$ cat config.mk
export PLATFORM = ihp-sg13g2
export DESIGN_NAME = tdc_bram_sched
export DESIGN_NICKNAME = d
export VERILOG_FILES = /design/src/rtl/tdc_bram_sched.sv
export SDC_FILE = /design/constraint.sdc
export NUM_CORES = 1
export LEC_CHECK = 0
export ABC_AREA = 1
export CAP_MARGIN = 20
export CORE_UTILIZATION = 58
export DETAILED_ROUTE_END_ITERATION = 10
export DONT_BUFFER_PORTS = 1
export GPL_TIMING_DRIVEN = 0
export PLACE_DENSITY = 0.77
export SLEW_MARGIN = 25
export SYNTH_ARGS = -nofsm -noshare
export SYNTH_HDL_FRONTEND = slang
export SYNTH_SLANG_ARGS = --single-unit
$ cat constraint.sdc
create_clock -name sys_clk -period 1.8 [get_ports sys_clk]
set_input_delay 0.27 -clock sys_clk [delete_from_list [all_inputs] [get_ports sys_clk]]
set_output_delay 0.27 -clock sys_clk [all_outputs]
set_load 0.05 [all_outputs]
$ cat src/rtl/tdc_bram_sched.sv
// Shares BRAM port B among the capture writer, clear engine and reader; every grant is registered, and rd_dout follows rd_gnt by RD_LATENCY+1 cycles.
// Captures are never stalled: a capture that loses its slot is dropped. Reads are forced in after STARVE_LIMIT denied cycles.
module tdc_bram_sched #(
  parameter int                ADDR_W       = 15,
  parameter int                ADDR_STEP    = 4,
  parameter logic [ADDR_W-1:0] ADDR_LAST    = 15'h7FFC,
  parameter int                STARVE_LIMIT = 4,
  parameter int                RD_LATENCY   = 1
) (
  input  logic              sys_clk,
  input  logic              sys_rst_n,
  input  logic              cap_req,
  input  logic [7:0]        cap_data,
  output logic              cap_gnt,
  output logic              cap_full,
  output logic              cap_ovf,
  output logic [ADDR_W-2:0] cap_count,
  input  logic              clr_start,
  output logic              clr_busy,
  output logic              clr_done,
  input  logic              rd_req,
  input  logic [ADDR_W-1:0] rd_addr,
  output logic              rd_gnt,
  output logic              rd_valid,
  output logic [31:0]       rd_dout,
  output logic              clkb,
  output logic              rstb,
  output logic              enb,
  output logic [3:0]        web,
  output logic [ADDR_W-1:0] addrb,
  output logic [31:0]       datab,
  input  logic [31:0]       rd_data
);

  typedef enum logic [1:0] {
    SERVE    = 2'd0,
    CLEAR    = 2'd1,
    CLR_DONE = 2'd2
  } state_t;

  localparam logic [ADDR_W-1:0] STEP    = ADDR_W'(ADDR_STEP);
  localparam logic [3:0]        SLIM    = 4'(STARVE_LIMIT);
  localparam logic [ADDR_W-2:0] CNT_ONE = (ADDR_W-1)'(1);

  state_t                 state;
  logic [ADDR_W-1:0]      wr_ptr;
  logic [ADDR_W-1:0]      clr_addr;
  logic [3:0]             starve;
  logic [RD_LATENCY-1:0]  rd_pipe;
  logic                   do_rd;
  logic                   do_cap;

  assign clkb = sys_clk;
  assign rstb = 1'b0;

  // Arbitration; only SERVE with no clear request may grant anything.
  always_comb begin
    do_rd  = 1'b0;
    do_cap = 1'b0;
    if (state == SERVE && !clr_start) begin
      if (rd_req && starve == SLIM)  do_rd  = 1'b1;
      else if (cap_req && !cap_full) do_cap = 1'b1;
      else if (rd_req)               do_rd  = 1'b1;
    end
  end

  always_ff @(posedge sys_clk or negedge sys_rst_n) begin
    if (!sys_rst_n) begin
      starve <= '0;
    end else if (!rd_req || do_rd) begin
      starve <= '0;
    end else if (starve != SLIM) begin
      starve <= starve + 4'd1;
    end
  end

  // Read return path runs independently of the FSM so in-flight reads survive a clear.
  always_ff @(posedge sys_clk or negedge sys_rst_n) begin
    if (!sys_rst_n) begin
      rd_pipe  <= '0;
      rd_valid <= 1'b0;
      rd_dout  <= '0;
    end else begin
      rd_pipe[0] <= rd_gnt;
      for (int i = 1; i < RD_LATENCY; i++) rd_pipe[i] <= rd_pipe[i-1];
      rd_valid <= rd_pipe[RD_LATENCY-1];
      if (rd_pipe[RD_LATENCY-1]) rd_dout <= rd_data;
    end
  end

  always_ff @(posedge sys_clk or negedge sys_rst_n) begin
    if (!sys_rst_n) begin
      state     <= SERVE;
      enb       <= 1'b0;
      web       <= '0;
      addrb     <= '0;
      datab     <= '0;
      cap_gnt   <= 1'b0;
      rd_gnt    <= 1'b0;
      cap_full  <= 1'b0;
      cap_ovf   <= 1'b0;
      cap_count <= '0;
      clr_busy  <= 1'b0;
      clr_done  <= 1'b0;
      wr_ptr    <= '0;
      clr_addr  <= '0;
    end else begin
      cap_gnt <= 1'b0;
      rd_gnt  <= 1'b0;
      enb     <= 1'b0;
      web     <= '0;
      case (state)
        SERVE: begin
          clr_busy <= 1'b0;
          clr_done <= 1'b0;
          if (clr_start) begin
            state    <= CLEAR;
            clr_addr <= '0;
            clr_busy <= 1'b1;
          end else begin
            if (cap_req && cap_full) cap_ovf <= 1'b1;
            if (do_rd) begin
              rd_gnt <= 1'b1;
              enb    <= 1'b1;
              addrb  <= rd_addr;
            end else if (do_cap) begin
              cap_gnt   <= 1'b1;
              enb       <= 1'b1;
              web       <= 4'hF;
              addrb     <= wr_ptr;
              datab     <= {24'b0, cap_data};
              cap_count <= cap_count + CNT_ONE;
              if (wr_ptr == ADDR_LAST) cap_full <= 1'b1;
              else                     wr_ptr   <= wr_ptr + STEP;
            end
          end
        end
        CLEAR: begin
          clr_busy <= 1'b1;
          enb      <= 1'b1;
          web      <= 4'hF;
          datab    <= '0;
          addrb    <= clr_addr;
          if (clr_addr == ADDR_LAST) begin
            state     <= CLR_DONE;
            wr_ptr    <= '0;
            cap_full  <= 1'b0;
            cap_ovf   <= 1'b0;
            cap_count <= '0;
          end else begin
            clr_addr <= clr_addr + STEP;
          end
        end
        CLR_DONE: begin
          clr_busy <= 1'b1;
          clr_done <= 1'b1;
          if (!clr_start) state <= SERVE;
        end
        default: state <= SERVE;
      endcase
    end
  end

endmodule

$ cat ihp-sg13g2_excerpts/config.mk
# Excerpt of ihp-sg13g2/config.mk
# A value set with ?= is a default, which the design's own settings replace.
export DONT_USE_CELLS += \
sg13g2_lgcp_1 \
sg13g2_sighold \
sg13g2_slgcp_1 \
sg13g2_dfrbp_2
export MIN_ROUTING_LAYER    ?= Metal2
export MAX_ROUTING_LAYER    ?= Metal5
$ cat ihp-sg13g2_excerpts/tech.lef
# Excerpt of ihp-sg13g2/lef/sg13g2_tech.lef
LAYER Metal2
  TYPE ROUTING ;
  DIRECTION VERTICAL ;
  PITCH 0.48 ;
  WIDTH 0.20 ;
END Metal2
LAYER Metal3
  TYPE ROUTING ;
  DIRECTION HORIZONTAL ;
  PITCH 0.42 ;
  WIDTH 0.20 ;
END Metal3
LAYER Metal4
  TYPE ROUTING ;
  DIRECTION VERTICAL ;
  PITCH 0.48 ;
  WIDTH 0.20 ;
END Metal4
LAYER Metal5
  TYPE ROUTING ;
  DIRECTION HORIZONTAL ;
  PITCH 0.42 ;
  WIDTH 0.20 ;
END Metal5
# Excerpt of ihp-sg13g2/lef/sg13g2_stdcell.lef
SITE CoreSite
  CLASS CORE ;
  SIZE 0.48 BY 3.78 ;
END CoreSite
$ cat ihp-sg13g2_excerpts/setRC.tcl
# Excerpt of ihp-sg13g2/setRC.tcl
# kohm/um and pF/um, for estimates until the routed wires are extracted.
set_layer_rc -layer Metal2 -resistance 2.53519E-03 -capacitance 1.69121E-04
set_layer_rc -layer Metal3 -resistance 1.54329E-03 -capacitance 1.82832E-04
set_layer_rc -layer Metal4 -resistance 6.31424E-04 -capacitance 1.66454E-04
set_layer_rc -layer Metal5 -resistance 6.84051E-04 -capacitance 8.57431E-05
set_wire_rc -signal -resistance 2.07259E-03 -capacitance 1.73072E-04
set_wire_rc -clock -resistance 2.48603E-03 -capacitance 1.44812E-04
$ cat ihp-sg13g2_excerpts/cells.lib
/* An excerpt, not the whole library; the values are those that the flow read. Cells: for some kinds
   of gate, the type with the most total area after synthesis of the first run. Everything else is
   left out. */
/* ihp-sg13g2/lib/sg13g2_stdcell_typ_1p20V_25C.lib */
library (sg13g2_stdcell_typ_1p20V_25C) {
  delay_model : table_lookup;
  capacitive_load_unit (1,pf);
  leakage_power_unit : "1pW";
  time_unit : "1ns";
  voltage_unit : "1V";
  nom_temperature : 25;
  nom_voltage : 1.2;
  operating_conditions (sg13g2_stdcell_typ_1p20V_25C) {
    process : 1;
    temperature : 25;
    voltage : 1.2;
  }
  cell (sg13g2_dfrbpq_1) {
    area : 48.9888;
    cell_leakage_power : 510.516;
    pin (Q) {
      direction : "output";
      function : "IQ";
    }
    pin (CLK) {
      direction : "input";
      capacitance : 0.00276968;
    }
    pin (D) {
      direction : "input";
      capacitance : 0.00141962;
    }
    pin (RESET_B) {
      direction : "input";
      capacitance : 0.00508666;
    }
    ff (IQ,IQN) {
      clear : "RESET_B'";
      clocked_on : "CLK";
      next_state : "D";
    }
  }
  cell (sg13g2_mux2_1) {
    area : 18.144;
    cell_leakage_power : 246.339;
    pin (X) {
      direction : "output";
      function : "(!S*A0)+(S*A1)";
    }
    pin (A0) {
      direction : "input";
      capacitance : 0.00278055;
    }
    pin (A1) {
      direction : "input";
      capacitance : 0.00288461;
    }
    pin (S) {
      direction : "input";
      capacitance : 0.00505031;
    }
  }
  cell (sg13g2_nand2_1) {
    area : 7.2576;
    cell_leakage_power : 81.2456;
    pin (Y) {
      direction : "output";
      function : "!(A*B)";
    }
    pin (A) {
      direction : "input";
      capacitance : 0.00288593;
    }
    pin (B) {
      direction : "input";
      capacitance : 0.00297812;
    }
  }
}
-- Word-level counts from Yosys, hierarchy flattened
Cells that the tools add are included.
- register bits after elaboration: 142
- latch bits: 0
- bits in writable memories: 0
- ROM bits: 0
- input bits: 60
- logic and storage cells: 122
- memories: 0
- add/sub/neg operators: 4
- $mul: 0
- div/mod/pow operators: 0
- magnitude comparators: 0
- equality and inequality tests: 17
- shift operators: 0
- mux-type cells: 61
- bitwise logic cells: 0
- reductions and logical operators: 22
- operators with widths (operator ; count):
    $mux 15 ; 10
    $mux 32 ; 3
    $pmux 15 s2 ; 3
    $pmux 32 s2 ; 1
    $mux 14 ; 4
    $add 15x3->15 const B ; 2
    $eq 15x15->1 const B ; 2
    $pmux 14 s2 ; 1
    $mux 1 ; 24
    $mux 4 ; 5
    $ne 2x2->1 const B ; 8
    $add 14x1->14 const B ; 1
    $reduce_and 6->1 ; 2
    $pmux 1 s2 ; 5
    $reduce_and 3->1 ; 3
    $pmux 4 s2 ; 1
    $reduce_and 4->1 ; 2
    $reduce_bool 2->1 ; 4
    $mux 2 ; 3
    $pmux 2 s3 ; 1
    $reduce_and 5->1 ; 1
    $add 4x1->4 const B ; 1
    $eq 4x3->1 const B ; 1
    $logic_and 1x1->1 ; 4
    other kinds (9) ; 12

-- Depth between registers and ports, before layout
Gate-level depths: netlist of the first run.
- word-level depth: 9
- mapped depth: 16
- gate-level depth less buffers: 14

-- Cells and area after synthesis of the first run, for the excerpt's cell types
- cells by type (cell ; count ; area (sq um)):
    dfrbpq_1 ; 111 ; 5437.8
    nand2_1 ; 99 ; 718.5
    mux2_1 ; 33 ; 598.8
    types not in the excerpt (23) ; 340 ; 2803.2
    total ; 583 ; 9558.2

==> results of run 1 <==
-- stage by stage --
stage | setup TNS [ns] | area, µm² | cells | power [W] | hold WS [ns]
4_1_cts | 0 | 11300 | 713 | 0.00703 | 0.0128
6_report | 0 | 11500 | 730 | 0.00706 | -0.0281
5_1_grt | -0.236 | 11500 | 730 | 0.00728 | 0.00454
2_1_floorplan | 0 | 9730 | 607 | 0.00541 | 0.191
3_5_place_dp | -12.53 | 9900 | 630 | 0.00564 | 0.195
3_3_place_gp | -3.13 | 9730 | 607 | 0.00559 | 0.192
-- registers in the layout (all words and copies together) (netlist names), 2 cells and up --
register,count
datab,8
rd_dout,32
addrb,15
starve,4
clr_addr,13
state,2
wr_ptr,13
cap_count,14
-- report_power, final --
group	internal (W)	switching [W]
sequential	0.00403	0.000916
combinational	0.000359	0.000390
clock	0.000740	0.000627
-- layer usage --
metal,up-vias,GRT usage
Metal5,-,0
Metal4,2,0.00103
Metal3,147,0.163
Metal2,2080,0.279
Metal1,2228,-
-- cell usage in the layout (no fill, tap or decap), types with 25 or more instances in the layout --
cell type      Yosys  final
mux2_1            33     33
o21ai_1           43     43
a21oi_1           44     44
tielo              1     25
dfrbpq_1         111    103
buf_1             48     93
nand2_1           99     98
inv_1             63     64
dlygate4sd3_1      0     46
nor2_1            40     35
nand3_1           42     42
-- worst max-delay path: cells and delay by family, from the launching register on --
family,cells,cell delay [ns]
buffers and inverters,10,0.78
AND/OR/NAND/NOR,6,0.45
flip-flops,1,0.21
AO/OA/AOI/OAI,1,0.10
-- final cells by class --
type | count | share of cell area
flip-flops and latches | 111 | 0.476
clock inverters | 1 | 0.000475
tie cells | 25 | 0.0158
inverters | 65 | 0.0315
clock buffers | 20 | 0.0380
multi-input cells | 350 | 0.294
plain buffers | 56 | 0.0383
repair buffers | 102 | 0.106
-- path summary, 6_finish.rpt --
check	start	end	slack, ns	cells after the start
min reg2reg	rd_pipe$_DFF_PN0_	rd_valid$_DFF_PN0_	0.20	0
max reg2reg	state[1]$_DFFE_PN0P_	addrb[7]$_DFFE_PN0P_	0.12	17
max	state[1]$_DFFE_PN0P_	addrb[7]$_DFFE_PN0P_	0.12	17
min	sys_rst_n	addrb[6]$_DFFE_PN0P_	-0.03	0
min in group sys_clk	rd_req	starve[2]$_DFFE_PN0P_	0.04	4
max in group asynchronous	sys_rst_n	clr_addr[11]$_DFFE_PN0P_	1.28	1
-- timing repair --
item	in CTS	in global routing
hold buffers	46	0
hold endpoints to repair	52	0
resized for setup	13	21
endpoints found under the setup margin	52	48
pin swaps	6	11
setup buffers	16	18
-- cell families after synthesis --
| group | count (synthesis) |
|---|---|
| XOR/XNOR | 6 |
| AND/OR/NAND/NOR | 221 |
| other | 1 |
| flip-flops | 111 |
| AO/OA/AOI/OAI | 90 |
| buffers and inverters | 121 |
| multiplexers | 33 |
==> run metrics, run 1 <==
status complete, but fails checks; failing checks hold timing, fanout limit; Setup WS pre-CTS -0.361 ns; I/O pins 167; Tot GR Track Use 0.108; Placer Congestion 0.569; Lkg Pwr ~360 nW; Port Buffer Count 0; top cell type's share of synthesized area 0.569; synth cell count leaders dfrbpq_1 (111), nand2_1 (99), inv_1 (63); most numerous cell in the Yosys netlist dfrbpq_1; Min Hold Slack -0.0281 ns; Critical Path AT 1.96 ns; largest family of logic cells by synthesized area simple AND/OR/NAND/NOR gates; Core ar. 0.0159 mm²; kind of start point of the critical path flop; die height 163 µm; Crit Path Category reg2reg; max-slew violations 0; wire length per cell approximately 30 µm; PwrDens 616 mW/mm²; min-delay worst type in2async; ANT cells 0; Die Span X between 150 and 200 µm; Synth Area per Inst 16.4 µm²; WP data required 2.08 ns; P&R area growth vs syn 19.8%; vias per cell a little over 6; Slowest cell on crit path dfrbpq_1; FF+latch count, synth around 110; first-pass GRT wire length around 32 mm; via count 4457; top post-synthesis cells by area dfrbpq_1 (57%), nand2_1 (7.5%), mux2_1 (6.3%), a21oi_1 (4.2%), o21ai_1 (4.1%); Worst Setup End Kind flop; pins over their fanout limit 1; Warnings, synthesis 1; highest routed layer Metal5; routed wl Metal4 slightly above 900 µm; TritonCTS clock tree done; utilization after layout 0.719; post-synthesis mux area share 0.0626; WL Metal2 11.0 mm; Worst-Margin Slew 0.314 ns; critical path's largest stage delay 0.21 ns; initial drt markers 290; most used cell, CP buf_4; antenna-violating nets left 0; peak supply drop around 19 mV; # Taps 0; Seq/Total Area, Yosys 0.569; number of global-route vias before repair approximately 4400; minimum clock period 1.68 ns; slew margin rel. 0.875; die area 0.0267 mm²; cells after synthesis 583; setup slack after layout 0.121 ns; filler instances 686; maxcap violations 0; Peak Freq 595 MHz; Multi-input gate area around 0.0034 mm²; Clock transition at path regs 0.04 ns; grt ovf 0; post-synth top area cell dfrbpq_1; initial antenna violation count 0; Synth cell types 26; Initial Util 0.600; Metal3 routed WL 9.57 mm; final worst-path cycle share 0.933; ys flop type dfrbpq_1; nets@finish 791; DRC 0; Synth Cell Area 0.00956 mm²; drt total wl around 21 mm; xor-xnor portion of the synthesized cell area 0.00911; Storage cell area 0.00545 mm²; Clock Skews around 0.0093 ns; DP HPWL between 10 and 15 mm; post-synthesis simple-gate area fraction 0.189; endpoints failing setup 0; largest net degree at the start of global routing about 100; total iterations of the first detailed-routing run 4; largest fanout on the critical path 8; post-synthesis compound-gate area fraction 0.0862; Hold Vio Cnt, Final 19; Clock Latency Late Sink 0.42 ns; cell chain of the critical path nor2_2 > inv_1 > nor2_2 > inv_1 > nor3_1 > nand2_1 > buf_4 > buf_8 > inv_4 > buf_4 > nor2_2 > inv_1 > nor2_1 > buf_4 > buf_2 > buf_4 > o21ai_1; Cell Rows 33; share of post-route cells with drive strength above 1 0.0863
Note: power is estimated with default switching activity, not from simulation.
==> run 2, diff against run 1 <==
- clock period: 1.8 -> 1.97 ns (I/O delays scaled with it)
==> run metrics, run 2 (synthesis gave the netlist of run 1 again) <==
status complete, but fails checks (unchanged); failing checks hold timing, fanout limit (unchanged); DP Area 0.00990 mm² (unchanged); pins over their fanout limit 2 (was 1); Hold Vio Cnt, Final 4 (was 19); number of global-route vias before repair 4304 (was 4423); P&R area growth vs syn 17.8% (was 19.8%); drt total wl 20.9 mm (was 21.5 mm); Worst Setup End Kind flop (unchanged); largest fanout on the critical path 4 (was 8); WP data required 2.26 ns (was 2.08 ns); final worst-path cycle share 0.923 (was 0.933); Critical path origin cap_count[2]$_DFFE_PN0P_ (was state[1]$_DFFE_PN0P_); endpoints failing setup 0 (unchanged); min-delay worst type in2async (unchanged); most common cell after layout, fill and taps aside dfrbpq_1 (unchanged); initial antenna violation count 0 (unchanged); grt ovf 0 (unchanged); Critical Path AT 2.11 ns (was 1.96 ns); Final Instance Area 0.0113 mm² (was 0.0115 mm²); Storage cell area 0.00544 mm² (was 0.00545 mm²); via count 4349 (was 4457); largest net degree at the start of global routing 112 (was 104); r2r setup slk 0.15 ns (was 0.12 ns); R2R Path End cap_count[11]$_DFFE_PN0P_ (was addrb[7]$_DFFE_PN0P_); TritonCTS clock tree done (unchanged); vias per cell 6.10 (was 6.11); utilization after layout 0.707 (was 0.719); top flop regs rd_dout: 32 flops, addrb: 15 flops, cap_count: 14 flops (unchanged); Biggest register rd_dout (unchanged); Core ar. 0.0159 mm² (unchanged); Placer Congestion 0.569 (unchanged); Peak Freq 550 MHz (was 595 MHz); filler instances 690 (was 686); max reg flops 32 (unchanged); Worst-Margin Slew 0.301 ns (was 0.314 ns); Min Hold Slack -0.00389 ns (was -0.0281 ns); maxcap violations 0 (unchanged); I/O pins 167 (unchanged); critical path endpoint cap_count[11]$_DFFE_PN0P_ (was addrb[7]$_DFFE_PN0P_); PwrDens 570 mW/mm² (was 616 mW/mm²); slew margin rel. 0.880 (was 0.875); die area 0.0267 mm² (unchanged); Die Span X 163 µm (unchanged); Tot GR Track Use 0.101 (was 0.108); Clock transition at path regs 0.04 ns (about the same); Clock Latency Late Sink 0.42 ns (about the same); Port Buffer Count 0 (unchanged); DP HPWL 14.7 mm (unchanged); Initial Util 0.600 (unchanged); minimum clock period 1.82 ns (was 1.68 ns); max-slew violations 0 (unchanged); total iterations of the first detailed-routing run 4 (unchanged); nets@finish 774 (was 791); DRC 0 (unchanged); ANT cells 0 (unchanged); commonest non-fill, non-tap cells in the layout dfrbpq_1 (109), nand2_1 (99), buf_1 (76) (was dfrbpq_1 (103), nand2_1 (98), buf_1 (93)); share of post-route cells with drive strength above 1 0.0743 (was 0.0863); TNS Setup 0 ns (unchanged); r2r startpoint cap_count[2]$_DFFE_PN0P_ (was state[1]$_DFFE_PN0P_); Multi-input gate area 0.00335 mm² (was 0.00336 mm²); initial drt markers 299 (was 290); kind of start point of the critical path flop (unchanged); FF-to-FF path depth 11 (was 17); Cell Rows 33 (unchanged); Tot Pwr 0.00642 W (was 0.00706 W); Lkg Pwr 372 nW (was 362 nW); peak supply drop 18.4 mV (was 18.6 mV); wire length per cell 29.4 µm (about the same); Clock Skews 0.00872 ns (was 0.00931 ns); Crit Path Category reg2reg (unchanged); first-pass GRT wire length 30.1 mm (was 31.8 mm); antenna-violating nets left 0 (unchanged); # Taps 0 (unchanged); die height 163 µm (unchanged)
run 2: cell types whose count changed in the layout (fill, tap and decap cells not counted), moves of 2 or more:
cell,previous run,this run
buf_1,93,76
dfrbpq_1,103,109
dfrbpq_2,8,2
buf_2,11,16
buf_4,11,7
nor2_1,35,37
nor2_2,5,3
run 2: power breakdown:
group | internal, W | switching [W] | total [W]
registers | 0.00367 | 0.000834 | 0.00451
logic | 0.000324 | 0.000345 | 0.000669
clock network | 0.000676 | 0.000571 | 0.00125
total | 0.00467 | 0.00175 | 0.00642
run 2: what timing repair did:
item	CTS	global route
pin swaps	2	7
hold buffers	27	19
setup buffers	3	13
endpoints found under the hold margin	27	29
resized for setup	5	12
endpoints found under the setup margin	36	44
run 2: how the worst min path moves through the flow:
stage	startpoint	end	slack, ns
2_1_floorplan	rd_pipe$_DFF_PN0_	rd_valid$_DFF_PN0_	0.19
3_3_place_gp	rd_pipe$_DFF_PN0_	rd_valid$_DFF_PN0_	0.19
3_5_place_dp	rd_pipe$_DFF_PN0_	rd_valid$_DFF_PN0_	0.19
4_1_cts	rd_data[25]	rd_dout[25]$_DFFE_PN0P_	0.0005
5_1_grt	sys_rst_n	clr_addr[10]$_DFFE_PN0P_	0.007
6_report	sys_rst_n	clr_addr[10]$_DFFE_PN0P_	-0.004
run 2: routing by layer:
metal / wire length (µm) / track usage
Metal4: 671 / 0.00103
Metal5: 0 / 0
Metal2: 10700 / 0.250
Metal3: 9540 / 0.161
run 2: per-stage QoR:
stage | instances | worst slack [ns]
CTS | 681 | 0.0510
detailed placement | 630 | -0.191
finish | 713 | 0.152
global route | 713 | -0.0635
floorplan | 607 | 0.404
global placement | 607 | 0.0175
run 2: area by class of cell:
cell class / instances / area share
clock buffers: 20 / 0.0387
flip-flops and latches: 111 / 0.483
plain buffers: 56 / 0.0383
repair buffers: 85 / 0.0941
inverters: 65 / 0.0321
clock inverters: 1 / 0.000483
multi-input cells: 350 / 0.297
tie cells: 25 / 0.0161
run 2: worst max-delay path, cell delays in order (launching register included):
cell and delay, ns:
dfrbpq_1 0.32, inv_1 0.10, nor2_1 0.12, nand2_1 0.10, nor2_1 0.16, nand3_1 0.19
nor3_1 0.21, inv_1 0.09, nor2b_1 0.10, nand2_1 0.08, o21ai_1 0.13, a21oi_1 0.09
==> run 3, diff against run 2 <==
- clock period: 1.97 -> 2.3 ns (I/O delays scaled with it)
==> run metrics, run 3 (synthesis gave the netlist of run 1 again) <==
kind of start point of the critical path flop (unchanged); DRC 0 (unchanged); share of post-route cells with drive strength above 1 0.0577 (was 0.0743); Clock transition at path regs 0.04 ns (about the same); Metal2 GRT Util 0.235 (was 0.250); failing checks fanout limit (was hold timing, fanout limit); r2r setup slk 0.19 ns (was 0.15 ns); minimum clock period 2.11 ns (was 1.82 ns); die area 0.0267 mm² (unchanged); total iterations of the first detailed-routing run 4 (unchanged); pins over their fanout limit 1 (was 2); Clock Latency Late Sink 0.42 ns (about the same); routed wl Metal4 593 µm (was 671 µm); Tot GR Track Use 0.0961 (was 0.101); r2r startpoint clr_addr[3]$_DFFE_PN0P_ (was cap_count[2]$_DFFE_PN0P_); top flop regs rd_dout: 32 flops, addrb: 15 flops, cap_count: 14 flops (unchanged); Crit Path Category reg2reg (unchanged); commonest non-fill, non-tap cells in the layout dfrbpq_1 (111), nand2_1 (99), buf_1 (71) (was dfrbpq_1 (109), nand2_1 (99), buf_1 (76)); Cell Rows 33 (unchanged); number of global-route vias before repair 4146 (was 4304); final worst-path cycle share 0.918 (was 0.923); I/O pins 167 (unchanged); grt Metal4 use 0 (was 0.00103); slew margin rel. 0.872 (was 0.880); drt total wl 19.2 mm (was 20.9 mm); GR Util Metal3 0.157 (was 0.161); utilization after layout 0.657 (was 0.707); maxcap violations 0 (unchanged); wire length per cell 29.1 µm (was 29.4 µm); max-slew violations 0 (unchanged); initial antenna violation count 0 (unchanged); grt ovf 0 (unchanged); Clock Skews 0.00850 ns (was 0.00872 ns); initial drt markers 278 (was 299); Multi-input gate area 0.00332 mm² (was 0.00335 mm²); nets@finish 720 (was 774); # Taps 0 (unchanged); Initial Util 0.600 (unchanged); TNS Setup 0 ns (unchanged); Biggest register rd_dout (unchanged); largest fanout on the critical path 8 (was 4); Worst Setup End Kind flop (unchanged); largest net degree at the start of global routing 112 (unchanged); Critical Path AT 2.41 ns (was 2.11 ns); die height 163 µm (unchanged); Storage cell area 0.00544 mm² (about the same); WL Metal2 9.45 mm (was 10.7 mm); vias per cell 6.24 (was 6.10); Metal3 routed WL 9.09 mm (was 9.54 mm); max reg flops 32 (unchanged); Hold Vio Cnt, Final 0 (was 4); R2R Path End wr_ptr[13]$_DFFE_PN0P_ (was cap_count[11]$_DFFE_PN0P_); Peak Freq 474 MHz (was 550 MHz); Core ar. 0.0159 mm² (unchanged); most common cell after layout, fill and taps aside dfrbpq_1 (unchanged); Die Span X 163 µm (unchanged); setup slack after layout 0.188 ns (was 0.152 ns); GRT Max-Usage Layer Metal2 (unchanged); Worst-Margin Slew 0.320 ns (was 0.301 ns); WP data required 2.60 ns (was 2.26 ns); status complete, but fails checks (unchanged); first-pass GRT wire length 28.8 mm (was 30.1 mm); endpoints failing setup 0 (unchanged); PwrDens 519 mW/mm² (was 570 mW/mm²); antenna-violating nets left 0 (unchanged); peak supply drop 4.74 mV (was 18.4 mV); FF-to-FF path depth 11 (unchanged); Setup WS pre-CTS 0.139 ns (was -0.191 ns); filler instances 761 (was 690); DP HPWL 14.7 mm (unchanged); Placer Congestion 0.569 (unchanged); Port Buffer Count 0 (unchanged); ANT cells 0 (unchanged); Tot Pwr 0.00543 W (was 0.00642 W); via count 4110 (was 4349); TritonCTS clock tree done (unchanged); min-delay worst type in2async (unchanged); Lkg Pwr 402 nW (was 372 nW); P&R area growth vs syn 9.43% (was 17.8%)
## run 3: how the worst max path moves through the flow
stage	start	to
floorplan	sys_clk	clkb
CTS	clr_addr[2]$_DFFE_PN0P_	wr_ptr[13]$_DFFE_PN0P_
global route	clr_addr[2]$_DFFE_PN0P_	wr_ptr[13]$_DFFE_PN0P_
finish	clr_addr[3]$_DFFE_PN0P_	wr_ptr[13]$_DFFE_PN0P_
detailed placement	clr_addr[2]$_DFFE_PN0P_	wr_ptr[13]$_DFFE_PN0P_
global placement	clr_addr[3]$_DFFE_PN0P_	cap_count[4]$_DFFE_PN0P_
## run 3: per-layer routing
layer / share of wire / vias up
Metal4: 0.031 / 9
Metal2: 0.49 / 1898
Metal5: 0.0020 / -
Metal3: 0.47 / 115
Metal1: - / 2088
## run 3: layout make-up
cell class / count / area share
clock inverters: 1 / 0.000520
inverters: 65 / 0.0345
tie cells: 25 / 0.0173
clock buffers: 20 / 0.0416
repair buffers: 31 / 0.0271
plain buffers: 56 / 0.0413
multi-input cells: 350 / 0.318
flip-flops and latches: 111 / 0.520
## run 3: per-stage QoR
step | instance area, µm² | instances | hold slack [ns]
3_5_place_dp | 9900 | 630 | 0.195
6_report | 10500 | 659 | 0.0348
5_1_grt | 10500 | 659 | 0.000631
3_3_place_gp | 9730 | 607 | 0.192
2_1_floorplan | 9730 | 607 | 0.191
4_1_cts | 10300 | 651 | 0.0209
## run 3: critical path, cell delays in order, from the launching register on
cell and delay [ns]:
dfrbpq_1 0.24, nand3_1 0.22, nor3_2 0.19, nand4_1 0.27, nor3_2 0.23, nand4_1 0.18
buf_2 0.13, nand2_2 0.08, buf_2 0.11, buf_1 0.17, nand3_1 0.13, nand2_1 0.05
## run 3: repair_timing
action	4_1_cts	5_1_grt
hold buffers	0	6
gates resized for setup	0	2
endpoints found under the setup margin	0	29
setup buffers	0	2
endpoints found under the hold margin	0	6
## run 3: power breakdown
| part | switching (W) | internal, W |
|---|---|---|
| clock network | 0.000482 | 0.000579 |
| logic | 0.000276 | 0.000234 |
| registers | 0.000709 | 0.00315 |
| total | 0.00147 | 0.00396 |
